`config.mk`:
```
export PLATFORM = ihp-sg13g2
export DESIGN_NAME = rf_ifm_win
export DESIGN_NICKNAME = d
export VERILOG_FILES = /design/src/rtl/ru_pkg.sv /design/src/rtl/rf_ifm_row.sv /design/src/rtl/rf_ifm_win.sv
export SDC_FILE = /design/constraint.sdc
export NUM_CORES = 1
export LEC_CHECK = 0
export ABC_AREA = 1
export BUFFER_PORTS_ARGS = -buffer_cell sg13g2_buf_2
export CAP_MARGIN = 15
export CELL_PAD_IN_SITES_DETAIL_PLACEMENT = 1
export CELL_PAD_IN_SITES_GLOBAL_PLACEMENT = 1
export CORE_ASPECT_RATIO = 0.9
export CORE_MARGIN = 25
export CORE_UTILIZATION = 41
export DETAILED_ROUTE_END_ITERATION = 8
export PLACE_DENSITY = 0.87
export SLEW_MARGIN = 5
export SYNTH_ARGS = -nofsm -noshare
export SYNTH_HDL_FRONTEND = slang
export SYNTH_SLANG_ARGS = --single-unit
```
`constraint.sdc`:
```
create_clock -name clk -period 1.17 [get_ports clk]
set_input_delay 0.234 -clock clk [delete_from_list [all_inputs] [get_ports clk]]
set_output_delay 0.234 -clock clk [all_outputs]
set_load 0.1 [all_outputs]
```
`src/rtl/ru_pkg.sv`:
```
// Shared definitions for the IFM row-window slice: default lane width,
// window state encoding and the vertical stride clamp.
package ru_pkg;

    localparam int DW_DEF = 8;

    typedef enum logic [1:0] {
        EMPTY = 2'd0,
        FILL  = 2'd1,
        FULL  = 2'd2
    } win_state_e;

    // A stride of 0 would never refill the window, and more than K would
    // require discarding rows that were never seen, so clamp to [1, K].
    function automatic int unsigned stride_clamp(input logic [1:0] s, input int unsigned k);
        int unsigned v;
        v = {30'd0, s};
        if (v == 0) v = 1;
        if (v > k) v = k;
        return v;
    endfunction

endpackage

```
`src/rtl/rf_ifm_row.sv`:
```
// One IFM row register: synchronous clear and load enable.
module rf_ifm_row #(
    parameter int W = 64
) (
    input  logic         clk,
    input  logic         rstn,
    input  logic         clr,
    input  logic         load,
    input  logic [W-1:0] d,
    output logic [W-1:0] q
);

    always_ff @(posedge clk) begin
        if (!rstn) begin
            q <= '0;
        end else if (clr) begin
            q <= '0;
        end else if (load) begin
            q <= d;
        end
    end

endmodule

```
`src/rtl/rf_ifm_win.sv`:
```
// K-row sliding window over an IFM stream with a vertical stride.
// Handshakes: a transfer happens on a rising edge where valid & ready are both 1.
module rf_ifm_win
    import ru_pkg::*;
#(
    parameter int COL = 8,
    parameter int DW  = DW_DEF,
    parameter int K   = 3
) (
    input  logic                       clk,
    input  logic                       rstn,
    input  logic                       clr,
    input  logic [1:0]                 stride,
    input  logic signed [COL*DW-1:0]   in_data,
    input  logic                       in_valid,
    output logic                       in_ready,
    output logic signed [K*COL*DW-1:0] win_data,
    output logic                       win_valid,
    input  logic                       win_ready
);

    localparam int RW = COL * DW;
    localparam int NW = $clog2(K + 1);
    localparam logic [NW-1:0] NEED_K = NW'(K);

    logic [NW-1:0] need_q, need_d;
    logic [1:0]    stride_q;
    logic [NW-1:0] stride_eff;
    win_state_e    state_q, state_d;
    logic          accept, handshake;
    logic [RW-1:0] row_q [K];

    assign stride_eff = NW'(stride_clamp(stride_q, K));
    assign accept     = in_valid & in_ready;
    assign handshake  = win_valid & win_ready;

    // State always mirrors need: EMPTY at K, FULL at 0, FILL in between.
    assign win_valid = (state_q == FULL);
    assign in_ready  = (state_q != FULL);

    always_comb begin
        need_d  = need_q;
        state_d = state_q;
        if (clr) begin
            need_d = NEED_K;
        end else if (handshake) begin
            need_d = stride_eff;
        end else if (accept) begin
            need_d = need_q - 1'b1;
        end
        if (need_d == '0) begin
            state_d = FULL;
        end else if (need_d == NEED_K) begin
            state_d = EMPTY;
        end else begin
            state_d = FILL;
        end
    end

    always_ff @(posedge clk) begin
        if (!rstn) begin
            need_q   <= NEED_K;
            state_q  <= EMPTY;
            stride_q <= 2'd1;
        end else begin
            need_q  <= need_d;
            state_q <= state_d;
            if (clr) begin
                stride_q <= stride;
            end
        end
    end

    // Row i shifts from row i+1; the newest row enters at the top.
    for (genvar i = 0; i < K; i++) begin : g_row
        logic [RW-1:0] d;
        if (i == K - 1) begin : g_top
            assign d = in_data;
        end else begin : g_mid
            assign d = row_q[i+1];
        end
        rf_ifm_row #(.W(RW)) u_row (
            .clk  (clk),
            .rstn (rstn),
            .clr  (clr),
            .load (accept),
            .d    (d),
            .q    (row_q[i])
        );
        assign win_data[i*RW +: RW] = row_q[i];
    end

endmodule

```
; ---- Yosys cells after proc, flatten, opt, wreduce, memory -nomap -nowiden
; Cells that the tools add are included.
; W data, S select, Z words.
[word_totals]
regBits = 198
input_bits = 71
output_inout_bits = 194
wordCells = 26
[op_classes]
addsub = 1
order_cmp = 1
n_eq_ne = 3
n_mux = 7
bitwise = 3
n_reduce_logical = 4
[ops]
columns = op, n
row1 = $gt A32 B2 Y1 const B, 1
row2 = $mux W2, 6
row3 = $eq A2 B2 Y1 const B, 2
row4 = $logic_not A2 Y1, 2
row5 = $reduce_or A2 Y1, 2
row6 = $and A1 B1 Y1, 2
row7 = $ne A2 B2 Y1 const B, 1
row8 = $sub A2 B1 Y2 const B, 1
row9 = $mux W1, 1
row10 = $not A1 Y1, 1

; ---- Longest topological paths before layout
; Gate-level depths: netlist (run 1).
[depth]
word_depth = 9
depth_mapped = 9
mapped_depth_nobuf = 8

; ---- Cells and area by module
; Synthesis (run 1) repeated with hierarchy kept, for this count alone.
[unflattened]
cells_unflattened = 875
hier_area_um2 = 17024.5
[by_module_without_submodules]
columns = mod, n_inst, cells_per_inst, area_each_um2, seq_area_each_um2
row1 = rf_ifm_row, 3, 279, 5486.7, 3135.3
row2 = rf_ifm_win, 1, 38, 564.3, 293.9

; ---- Worst setup path after synthesis (run 1)
; Ideal clock, no wire load.
[synth_timing]
kind = register to output
from = reg state_q[0]
to = out win_valid
t_arrival_ps = 941
required_ps = 936
slack_ps = -5
stages_incl_launch_ff = 4
n_path_buf = 0
cell_sequence = dfrbpq_1 > inv_4 > nand2_2 > inv_1
[synth_between]
elab_chain_len = 1
[synth_rtl]
columns = item, line_no
row1 = start: declaration, rf_ifm_win.sv:29  ; win_state_e state_q, state_d;
row2 = start signal: assignment, rf_ifm_win.sv:67  ; state_q <= state_d;
row3 = $eq A2 B2 Y1, rf_ifm_win.sv:38  ; assign win_valid = (state_q == FULL);
row4 = end: declaration, rf_ifm_win.sv:18  ; output logic win_valid,
; No other way between the ends.

; ---- Worst setup path after layout (run 1)
[layout_timing]
from = reg state_q[0]
to = reg g_row[0].u_row.q[7]
[layout_between]
elab_chain_len = 2
[layout_rtl]
columns = item, line_no
row1 = $ne A2 B2 Y1, rf_ifm_win.sv:39  ; assign in_ready = (state_q != FULL);
row2 = $and A1 B1 Y1, rf_ifm_win.sv:34  ; assign accept = in_valid & in_ready;
row3 = end signal: assignment, rf_ifm_row.sv:15  ; q <= '0;
row4 = end signal: assignment, rf_ifm_row.sv:17  ; q <= '0;
row5 = end signal: assignment, rf_ifm_row.sv:19  ; q <= d;
row6 = end: declaration, rf_ifm_row.sv:10  ; output logic [W-1:0] q
; No other way between the ends.
; A chain may end at the register's enable or synchronous reset.

==> reports/results.txt, run 1 <==
via count - 7,300
FILL cells - 2,400
Overall Global Routing Usage - 0.0919
Worst EP required - 1.40 ns
P_leak - 918 nW
GP Congestion - 0.591
hold crit path type - in -> reg
crit path DAT - 1.35 ns
XOR/XNOR Fraction of Synth Area - 0
Avg Inst Size Synth - 18.7 um2
failing checks - fanout limit
tap cells - 0
Unique masters post-synth - 17
Seq/Total Area, Yosys - 0.644
Syn. warnings - 1
RR Startpoint - state_q[0]
hold slack - 0.0315 ns
outcome - complete, but fails checks
largest net degree at the start of global routing - 17
DIE HEIGHT - 232 um
Crit Path Max Fanout - 8
Max Cap Viol - 0
fmax - 889 MHz
Pwr per Cell Area - 838 nW/um2
CTS tree - done
final hold viol count - 0
mux cell area share after synthesis - 0
Crit Path Category - reg -> reg
Final nets - 1,456
iteration-0 DRC count of the detailed router - 359
grt total ovfl - 0
Area Growth Syn to Fin - 38.6%
vias in the first global route - 7,881
# diodes - 0
CTS Buf Count - 49
clock root buffer - buf_8
fin crit share - 0.962
first-pass GRT wire length - 61,400 um
top-count cell post-synth - dfrbpq_1
PortBufs - 264
max-fanout violation count - 1
top post-synthesis cells by area - dfrbpq_1, a21oi_1, o21ai_1
Netlist Area Pre-Place - 15,100 um2
CP Capture Type - register
IO Pins - 265
Final Slew Violations - 0
H-tree Lvls - 5
initial core utilization - 0.421
top cell type's share of synthesized area - 0.644
Residual DRC - 0
post-DR wirelength/cell - 30.1 um
Clock Latency Late Sink - 0.37 ns
Compound-Gate Fraction of Synth Area - 0.235
CTS max path bufs - 3
maximum VDD drop - 17,400 uV
vias per std cell - 5.26
Tot Pwr - 0.0175 W
Worst setup SP type - register
largest family of logic cells by synthesized area - compound AO/OA/AOI/OAI gates
Clock Skews - 0.00720 ns
synth cell count leaders - dfrbpq_1, a21oi_1, o21ai_1
Total Wirelength - 41,800 um
Least-Margin Pin Slew - 0.256 ns
Die ar. - 58,500 um2
CTS Sinks - 198
Clock transition at path regs - 0.03 ns
fraction of layout cells with a size suffix above 1 - 0.276
min cycle time layout - 1.13 ns
simple-gate share of the synthesized area - 0.0106
Hold Startpoint - stride[1]
Slew headroom - 0.898
CORE AREA - 35,800 um2
final setup vio count - 0
Post-DP HPWL - 33,900 um
post-synth top area cell - dfrbpq_1
initial antenna violation count - 0
Yosys reg bits - 198
Post-Synthesis Cells - 807
DRT Pass-1 Iters - 4
Main synth FF type - dfrbpq_1
Die W - 252 um
Cell Rows - 47
worst setup path start - state_q[0]
remaining antenna violation count - 0
RSZ-0062 raised after global routing - yes
metrics by stage:
stage          setup TNS (ns)   util  cells  area (um2)  setup slack [ns]
6_report                    0  0.583   1389       20900            0.0448
5_1_grt               -0.0339  0.583   1389       20900           -0.0334
4_1_cts               -0.0141  0.582   1389       20800           -0.0141
3_5_place_dp            -1.57  0.538   1334       19300            -0.140
3_3_place_gp                0  0.538   1333       19300            0.0454
2_1_floorplan               0      -   1004       16500            0.0624
cells by family (layout without fill, tap and decap cells):
kind of cell / after synthesis / count (layout)
AO/OA/AOI/OAI: 390 / 390
buffers and inverters: 201 / 586
flip-flops: 198 / 198
AND/OR/NAND/NOR: 17 / 17
other: 1 / 198
path summary, 6_finish.rpt:
check,end,slack (ns),cells after the start
worst min-delay path,stride_q[1],0.03,3
worst max register to register,g_row[0].u_row.q[7],0.04,9
worst min register to register,g_row[0].u_row.q[43],0.28,2
worst max-delay path,g_row[0].u_row.q[7],0.04,9
report_power, final:
| group | internal (W) | total [W] | switching, W |
|---|---|---|---|
| clock network | 0.00407 | 0.00613 | 0.00206 |
| registers | 0.00946 | 0.00956 | 0.000104 |
| logic | 0.000402 | 0.00181 | 0.00140 |
| total | 0.0139 | 0.0175 | 0.00357 |
layout make-up:
type                    count  area, um2  share of cell area
multi-input cells         407       3700               0.177
flip-flops and latches    198       9700               0.464
inverters                 136        753              0.0360
clock inverters             6       32.7             0.00156
clock buffers              49       1500              0.0720
tie cells                 198       1440              0.0688
repair buffers            395       3760               0.180
layout by cell type (no fill, tap or decap):
cell type and n:
buf_8 46, nand2_1 1, buf_1 68, nor2_1 1, a21oi_1 195, nand4_1 1
nor2b_1 2, tiehi 198, inv_4 2, a21oi_2 1, o21ai_1 194, inv_2 1
inv_1 139, nand3_1 7, buf_2 293, dfrbpq_1 198, nand2b_1 1, nand2_2 4
buf_16 16, buf_4 21
state kept, by name, summed over array words and instances (netlist names):
signal         count
stride_q           2
g_row.u_row.q    192
state_q            2
need_q             2
critical path, cell delays in order, from the launching register on:
cell and delay, ns:
dfrbpq_1 0.19, inv_4 0.03, nand2_2 0.05, nand2_2 0.06, buf_4 0.13, buf_4 0.10
buf_4 0.12, buf_8 0.10, o21ai_1 0.08, a21oi_1 0.12
layer usage:
layer | global-route usage | wire length, um
Metal2 | 0.233 | 23400
Metal3 | 0.143 | 17900
Metal4 | 0 | 515
Metal5 | 0 | 6
repair_timing:
action / CTS / global route
hold buffers: 0 / 0
resized for setup: 9 / 9
setup buffers: 0 / 0
endpoints found under the setup margin: 18 / 14
Power figures use the tool's default switching activity.
==> run 2, diff against run 1 <==
==> constraint.sdc (replaced) <==
create_clock -name clk -period 1.17 [get_ports clk]
set_input_delay 0.2925 -clock clk [delete_from_list [all_inputs] [get_ports clk]]
set_output_delay 0.2925 -clock clk [all_outputs]
set_load 0.1 [all_outputs]
==> run 2 against run 1 <==
- the flow still finishes with violations (fanout limit)
- sequential cell count is the same
- die area unchanged
- cell count increased by 0.14%
- critical path depth down 5
- clock-buffer cell count did not move
- final area is 1.9% higher
- non-clock buffer count grew 2
- critical endpoint is now in_ready
- highest routed layer unchanged
==> reports/results.txt, run 2 (synthesis results as in run 1) <==
CTS max path bufs - 3 (unchanged)
max reg flops - 192 (unchanged)
maximum VDD drop - 9420 uV (was 17,400 uV)
# diodes - 0 (unchanged)
Finished Cell Area - 21,300 um2 (was 20,900 um2)
vias in the first global route - 8,030 (was 7,881)
Critical Path Max Stage Delay - 0.19 ns (about the same)
initial core utilization - 0.421 (unchanged)
Worst R2R Path Depth - 8 (was 9)
RSZ-0062 raised after global routing - yes (unchanged)
post-DR wirelength/cell - 30.3 um (was 30.1 um)
final hold viol count - 0 (unchanged)
final setup vio count - 0 (unchanged)
CTS tree - done (unchanged)
IO Pins - 265 (unchanged)
Hold Startpoint - stride[1] (unchanged)
Die W - 252 um (unchanged)
Overall Global Routing Usage - 0.0933 (was 0.0919)
Clock transition at path regs - 0.03 ns (about the same)
failing checks - fanout limit (unchanged)
PortBufs - 264 (unchanged)
final core occ - 0.594 (was 0.583)
Placement Cell Area - 19,400 um2 (was 19,300 um2)
fraction of layout cells with a size suffix above 1 - 0.285 (was 0.276)
Crit Path Category - reg -> out (was reg -> reg)
grt total ovfl - 0 (unchanged)
Critical Path, Cell by Cell - inv_4 > nand2_2 > buf_8 > buf_8 (was inv_4 > nand2_2 > nand2_2 > buf_4 > buf_4 > buf_4 > buf_8 > o21ai_1 > a21oi_1)
leading cell types in the layout, fill and taps excluded - buf_2, tiehi, dfrbpq_1 (was buf_2, dfrbpq_1, tiehi)
Final Slew Violations - 0 (unchanged)
Worst EP required - 0.88 ns (was 1.40 ns)
remaining antenna violation count - 0 (unchanged)
crit path DAT - 0.87 ns (was 1.35 ns)
Area Growth Syn to Fin - 41.2% (was 38.6%)
hold crit path type - in -> reg (unchanged)
clock root buffer - buf_8 (unchanged)
max-fanout violation count - 1 (unchanged)
CORE AREA - 35,800 um2 (unchanged)
largest net degree at the start of global routing - 17 (unchanged)
reg2reg end - g_row[2].u_row.q[18] (was g_row[0].u_row.q[7])
Post-DP HPWL - 33,500 um (was 33,900 um)
Slew headroom - 0.897 (was 0.898)
Top cell by count, worst path - buf_8 (was buf_4)
setup TNS - 0 ns (unchanged)
via count - 7,434 (was 7,300)
worst hold path stage count - 3 (unchanged)
vias per std cell - 5.34 (was 5.26)
Least-Margin Pin Slew - 0.258 ns (was 0.256 ns)
min cycle time layout - 1.16 ns (was 1.13 ns)
P_leak - 905 nW (was 918 nW)
Cell Rows - 47 (unchanged)
first-pass GRT wire length - 62,500 um (was 61,400 um)
fmax - 860 MHz (was 889 MHz)
Worst setup SP type - register (unchanged)
hold slack - 0.0904 ns (was 0.0315 ns)
Top reg by flops - g_row.u_row.q (unchanged)
Max Cap Viol - 0 (unchanged)
Die ar. - 58,500 um2 (unchanged)
CTS Sinks - 198 (unchanged)
Residual DRC - 0 (unchanged)
CTS Buf Count - 49 (unchanged)
Total Wirelength - 42,100 um (was 41,800 um)
DIE HEIGHT - 232 um (unchanged)
Crit Path Max Fanout - 3 (was 8)
RR Startpoint - state_q[0] (unchanged)
outcome - complete, but fails checks (unchanged)
# hold bufs at CTS - 0 (unchanged)
R2R setup slack - 0.06 ns (was 0.04 ns)
Pwr per Cell Area - 828 nW/um2 (was 838 nW/um2)
iteration-0 DRC count of the detailed router - 398 (was 359)
H-tree Lvls - 5 (unchanged)
DRT Pass-1 Iters - 4 (unchanged)
tap cells - 0 (unchanged)
Clock Skews - 0.0157 ns (was 0.00720 ns)
GP Congestion - 0.586 (was 0.591)
initial antenna violation count - 0 (unchanged)
CP Capture Type - output port (was register)
fin crit share - 0.994 (was 0.962)
Final nets - 1,458 (was 1,456)
Clock Latency Late Sink - 0.38 ns (was 0.37 ns)
WHS Endpoint - stride_q[1] (unchanged)
CP max-delay cell - dfrbpq_2 (was dfrbpq_1)
commonest non-fill, non-tap cell in the layout - buf_2 (unchanged)
[run 2: cell type report]
cell class              count  area (um2)
multi-input cells         407        3700
tie cells                 198        1440
repair buffers            397        4140
clock buffers              49        1500
fillers                  2364       14500
clock inverters             6        32.7
flip-flops and latches    198        9700
inverters                 136         764
[run 2: worst max-delay path by stage]
| stage | to | cells past startpoint | startpoint | slack [ns] |
|---|---|---|---|---|
| floorplan | g_row[1].u_row.q[10] | 9 | state_q[0] | 0.06 |
| CTS | in_ready | 4 | state_q[0] | -0.001 |
| global route | win_valid | 5 | state_q[0] | -0.05 |
| detailed placement | g_row[0].u_row.q[2] | 9 | rstn | -0.16 |
| finish | in_ready | 4 | state_q[0] | 0.008 |
| global placement | g_row[0].u_row.q[31] | 7 | in_valid | 0.03 |
[run 2: per-layer routing]
layer	up-vias	wire length, um	track usage	share of wire
Metal1	3830	-	-	-
Metal2	3513	23500	0.239	0.56
Metal3	89	18100	0.144	0.43
Metal4	2	494	0	0.012
Metal5	-	31	0	0.00074
[run 2: per-stage QoR]
stage	power, W	worst slack, ns	cells
3_3_place_gp	0.0114	0.0275	1330
5_1_grt	0.0181	-0.0495	1391
2_1_floorplan	0.0109	0.0624	1004
6_report	0.0176	0.00759	1391
4_1_cts	0.0176	-0.00124	1390
3_5_place_dp	0.0114	-0.159	1333
[run 2: power by group]
| part | internal, W | switching (W) | total [W] |
|---|---|---|---|
| clock | 0.00408 | 0.00212 | 0.00620 |
| sequential | 0.00946 | 0.000109 | 0.00956 |
| combinational | 0.000443 | 0.00141 | 0.00185 |
[run 2: timing repair]
item / 4_1_cts / 5_1_grt
setup buffers: 2 / 1
gates resized for setup: 11 / 49
endpoints found under the setup margin: 3 / 60
pin swaps: 1 / 0
[run 2: worst max-delay path, delay by kind of cell, from the launching register on]
family,cells,cell delay (ns)
flip-flops,1,0.19
AND/OR/NAND/NOR,1,0.07
buffers and inverters,3,0.23
==> run 3, diff against run 2 <==
- CTS_BUF_LIST: unset -> sg13g2_buf_16
- PLACE_DENSITY: 0.87 -> unset
- PLACE_DENSITY_LB_ADDON: unset -> 0.1
==> run 3 against run 2 <==
- the run still ends with fanout limit unresolved
- register-to-register slack is essentially flat
- clock-buffer cell count is the same
- total power grew 13%
- routed wire length shrank 6.6%
- sequential power is essentially flat
- clock power grew 37%
- setup slack gained 0.050 ns
- largest cell class unchanged
- highest routed layer is now Metal4
==> reports/results.txt, run 3 (synthesis results as in run 1) <==
CTS max path bufs - 3 (unchanged)
DIE HEIGHT - 232 um (unchanged)
failing checks - fanout limit (unchanged)
CP Capture Type - register (was output port)
via count - 7,112 (was 7,434)
commonest non-fill, non-tap cell in the layout - buf_2 (unchanged)
final setup vio count - 0 (unchanged)
Final nets - 1,457 (was 1,458)
final core occ - 0.607 (was 0.594)
Worst EP required - 1.33 ns (was 0.88 ns)
maximum VDD drop - 14,900 uV (was 9420 uV)
vias in the first global route - 7,865 (was 8,030)
post-DR wirelength/cell - 28.3 um (was 30.3 um)
P_leak - 898 nW (was 905 nW)
dpl ws - -0.159 ns (about the same)
largest net degree at the start of global routing - 17 (unchanged)
Residual DRC - 0 (unchanged)
fmax - 899 MHz (was 860 MHz)
Finished Layout Cells - 1,390 (was 1,391)
crit path DAT - 1.27 ns (was 0.87 ns)
Top reg by flops - g_row.u_row.q (unchanged)
Cell Rows - 47 (unchanged)
# hold bufs at CTS - 0 (unchanged)
tap cells - 0 (unchanged)
Worst setup SP type - register (unchanged)
Crit Path Category - reg -> reg (was reg -> out)
min cycle time layout - 1.11 ns (was 1.16 ns)
CTS Buf Count - 49 (unchanged)
length of routed wiring on Metal2 - 21,400 um (was 23,500 um)
Crit Path Max Fanout - 8 (was 3)
Total Wirelength - 39,300 um (was 42,100 um)
Metal4 routed WL - 423 um (was 494 um)
RSZ-0062 raised after global routing - yes (unchanged)
CP max-delay cell - dfrbpq_1 (was dfrbpq_2)
CORE AREA - 35,800 um2 (unchanged)
Clock Latency Late Sink - 0.29 ns (was 0.38 ns)
CTS Sinks - 198 (unchanged)
max reg flops - 192 (unchanged)
Die ar. - 58,500 um2 (unchanged)
clock root buffer - buf_16 (was buf_8)
Die W - 252 um (unchanged)
Least-Margin Pin Slew - 0.249 ns (was 0.258 ns)
initial core utilization - 0.421 (unchanged)
CTS tree - done (unchanged)
Final Slew Violations - 0 (unchanged)
leading cell types in the layout, fill and taps excluded - buf_2, dfrbpq_1, tiehi (was buf_2, tiehi, dfrbpq_1)
final hold viol count - 0 (unchanged)
Clock Skews - 0.0109 ns (was 0.0157 ns)
fin crit share - 0.951 (was 0.994)
Inst Count DP - 1,334 (was 1,333)
initial antenna violation count - 0 (unchanged)
max-fanout violation count - 1 (unchanged)
iteration-0 DRC count of the detailed router - 278 (was 398)
hold crit path type - in -> reg (unchanged)
hold slack - 0.176 ns (was 0.0904 ns)
fraction of layout cells with a size suffix above 1 - 0.274 (was 0.285)
outcome - complete, but fails checks (unchanged)
Area Growth Syn to Fin - 44.4% (was 41.2%)
Max Cap Viol - 0 (unchanged)
IO Pins - 265 (unchanged)
Clock transition at path regs - 0.02 ns (was 0.03 ns)
Overall Global Routing Usage - 0.0879 (was 0.0933)
Critical Path, Cell by Cell - inv_4 > nand2_2 > nand2_2 > buf_2 > buf_4 > buf_8 > buf_2 > o21ai_1 > a21oi_1 (was inv_4 > nand2_2 > buf_8 > buf_8)
PortBufs - 264 (unchanged)
# diodes - 0 (unchanged)
fin worst setup slack - 0.0577 ns (was 0.00759 ns)
first-pass GRT wire length - 58,900 um (was 62,500 um)
Pwr per Cell Area - 914 nW/um2 (was 828 nW/um2)
Finished Cell Area - 21,800 um2 (was 21,300 um2)
Placement Cell Area - 19,500 um2 (was 19,400 um2)
GP Congestion - 0.560 (was 0.586)
DR WL Metal3 - 17,500 um (was 18,100 um)
DRT Pass-1 Iters - 4 (unchanged)
Post-DP HPWL - 31,400 um (was 33,500 um)
grt total ovfl - 0 (unchanged)
Slew headroom - 0.901 (was 0.897)
remaining antenna violation count - 0 (unchanged)
Critical Path Max Stage Delay - 0.18 ns (was 0.19 ns)
H-tree Lvls - 5 (unchanged)
vias per std cell - 5.12 (was 5.34)
-- run 3: routing by layer --
metal | track usage | vias to the layer above | part of all wire
Metal3 | 0.141 | 49 | 0.44
Metal5 | 0 | - | 0
Metal2 | 0.216 | 3243 | 0.54
Metal4 | 0.00270 | 0 | 0.011
Metal1 | - | 3820 | -
-- run 3: final cells by class --
cell class | count | area, um2
repair buffers | 396 | 3910
clock inverters | 6 | 32.7
tie cells | 198 | 1440
multi-input cells | 407 | 3700
fillers | 2335 | 14100
clock buffers | 49 | 2220
inverters | 136 | 753
flip-flops and latches | 198 | 9700
-- run 3: worst paths after layout --
kind / startpoint / endpoint / slack, ns / depth (start not counted)
worst min register to register: g_row[0].u_row.q[53] / g_row[0].u_row.q[53] / 0.28 / 2
worst max-delay path: state_q[0] / g_row[2].u_row.q[32] / 0.06 / 9
worst min-delay path: stride[1] / stride_q[1] / 0.18 / 3
worst max register to register: state_q[0] / g_row[2].u_row.q[32] / 0.06 / 9
-- run 3: power breakdown --
part / switching [W] / total, W / internal (W)
Sequential: 0.0000999 / 0.00957 / 0.00947
Clock: 0.00243 / 0.00851 / 0.00608
Combinational: 0.00138 / 0.00180 / 0.000427
-- run 3: worst max-delay path, delay by kind of cell (launching register included) --
| family | cells | cell delay [ns] |
|---|---|---|
| AOI/OAI and AO/OA | 2 | 0.18 |
| and+or+nand+nor | 2 | 0.12 |
| buffers and inverters | 5 | 0.52 |
| DFF | 1 | 0.18 |
-- run 3: per-stage QoR --
step           power (W)  TNS [ns]
2_1_floorplan     0.0109         0
3_3_place_gp      0.0114  -0.00736
3_5_place_dp      0.0114     -1.94
4_1_cts           0.0200   -0.0159
5_1_grt           0.0204  -0.00439
6_report          0.0199         0
-- run 3: repair_timing --
| item | in CTS | in global routing |
|---|---|---|
| setup endpoints to repair | 6 | 9 |
| gates resized for setup | 4 | 5 |
| setup buffers | 1 | 0 |
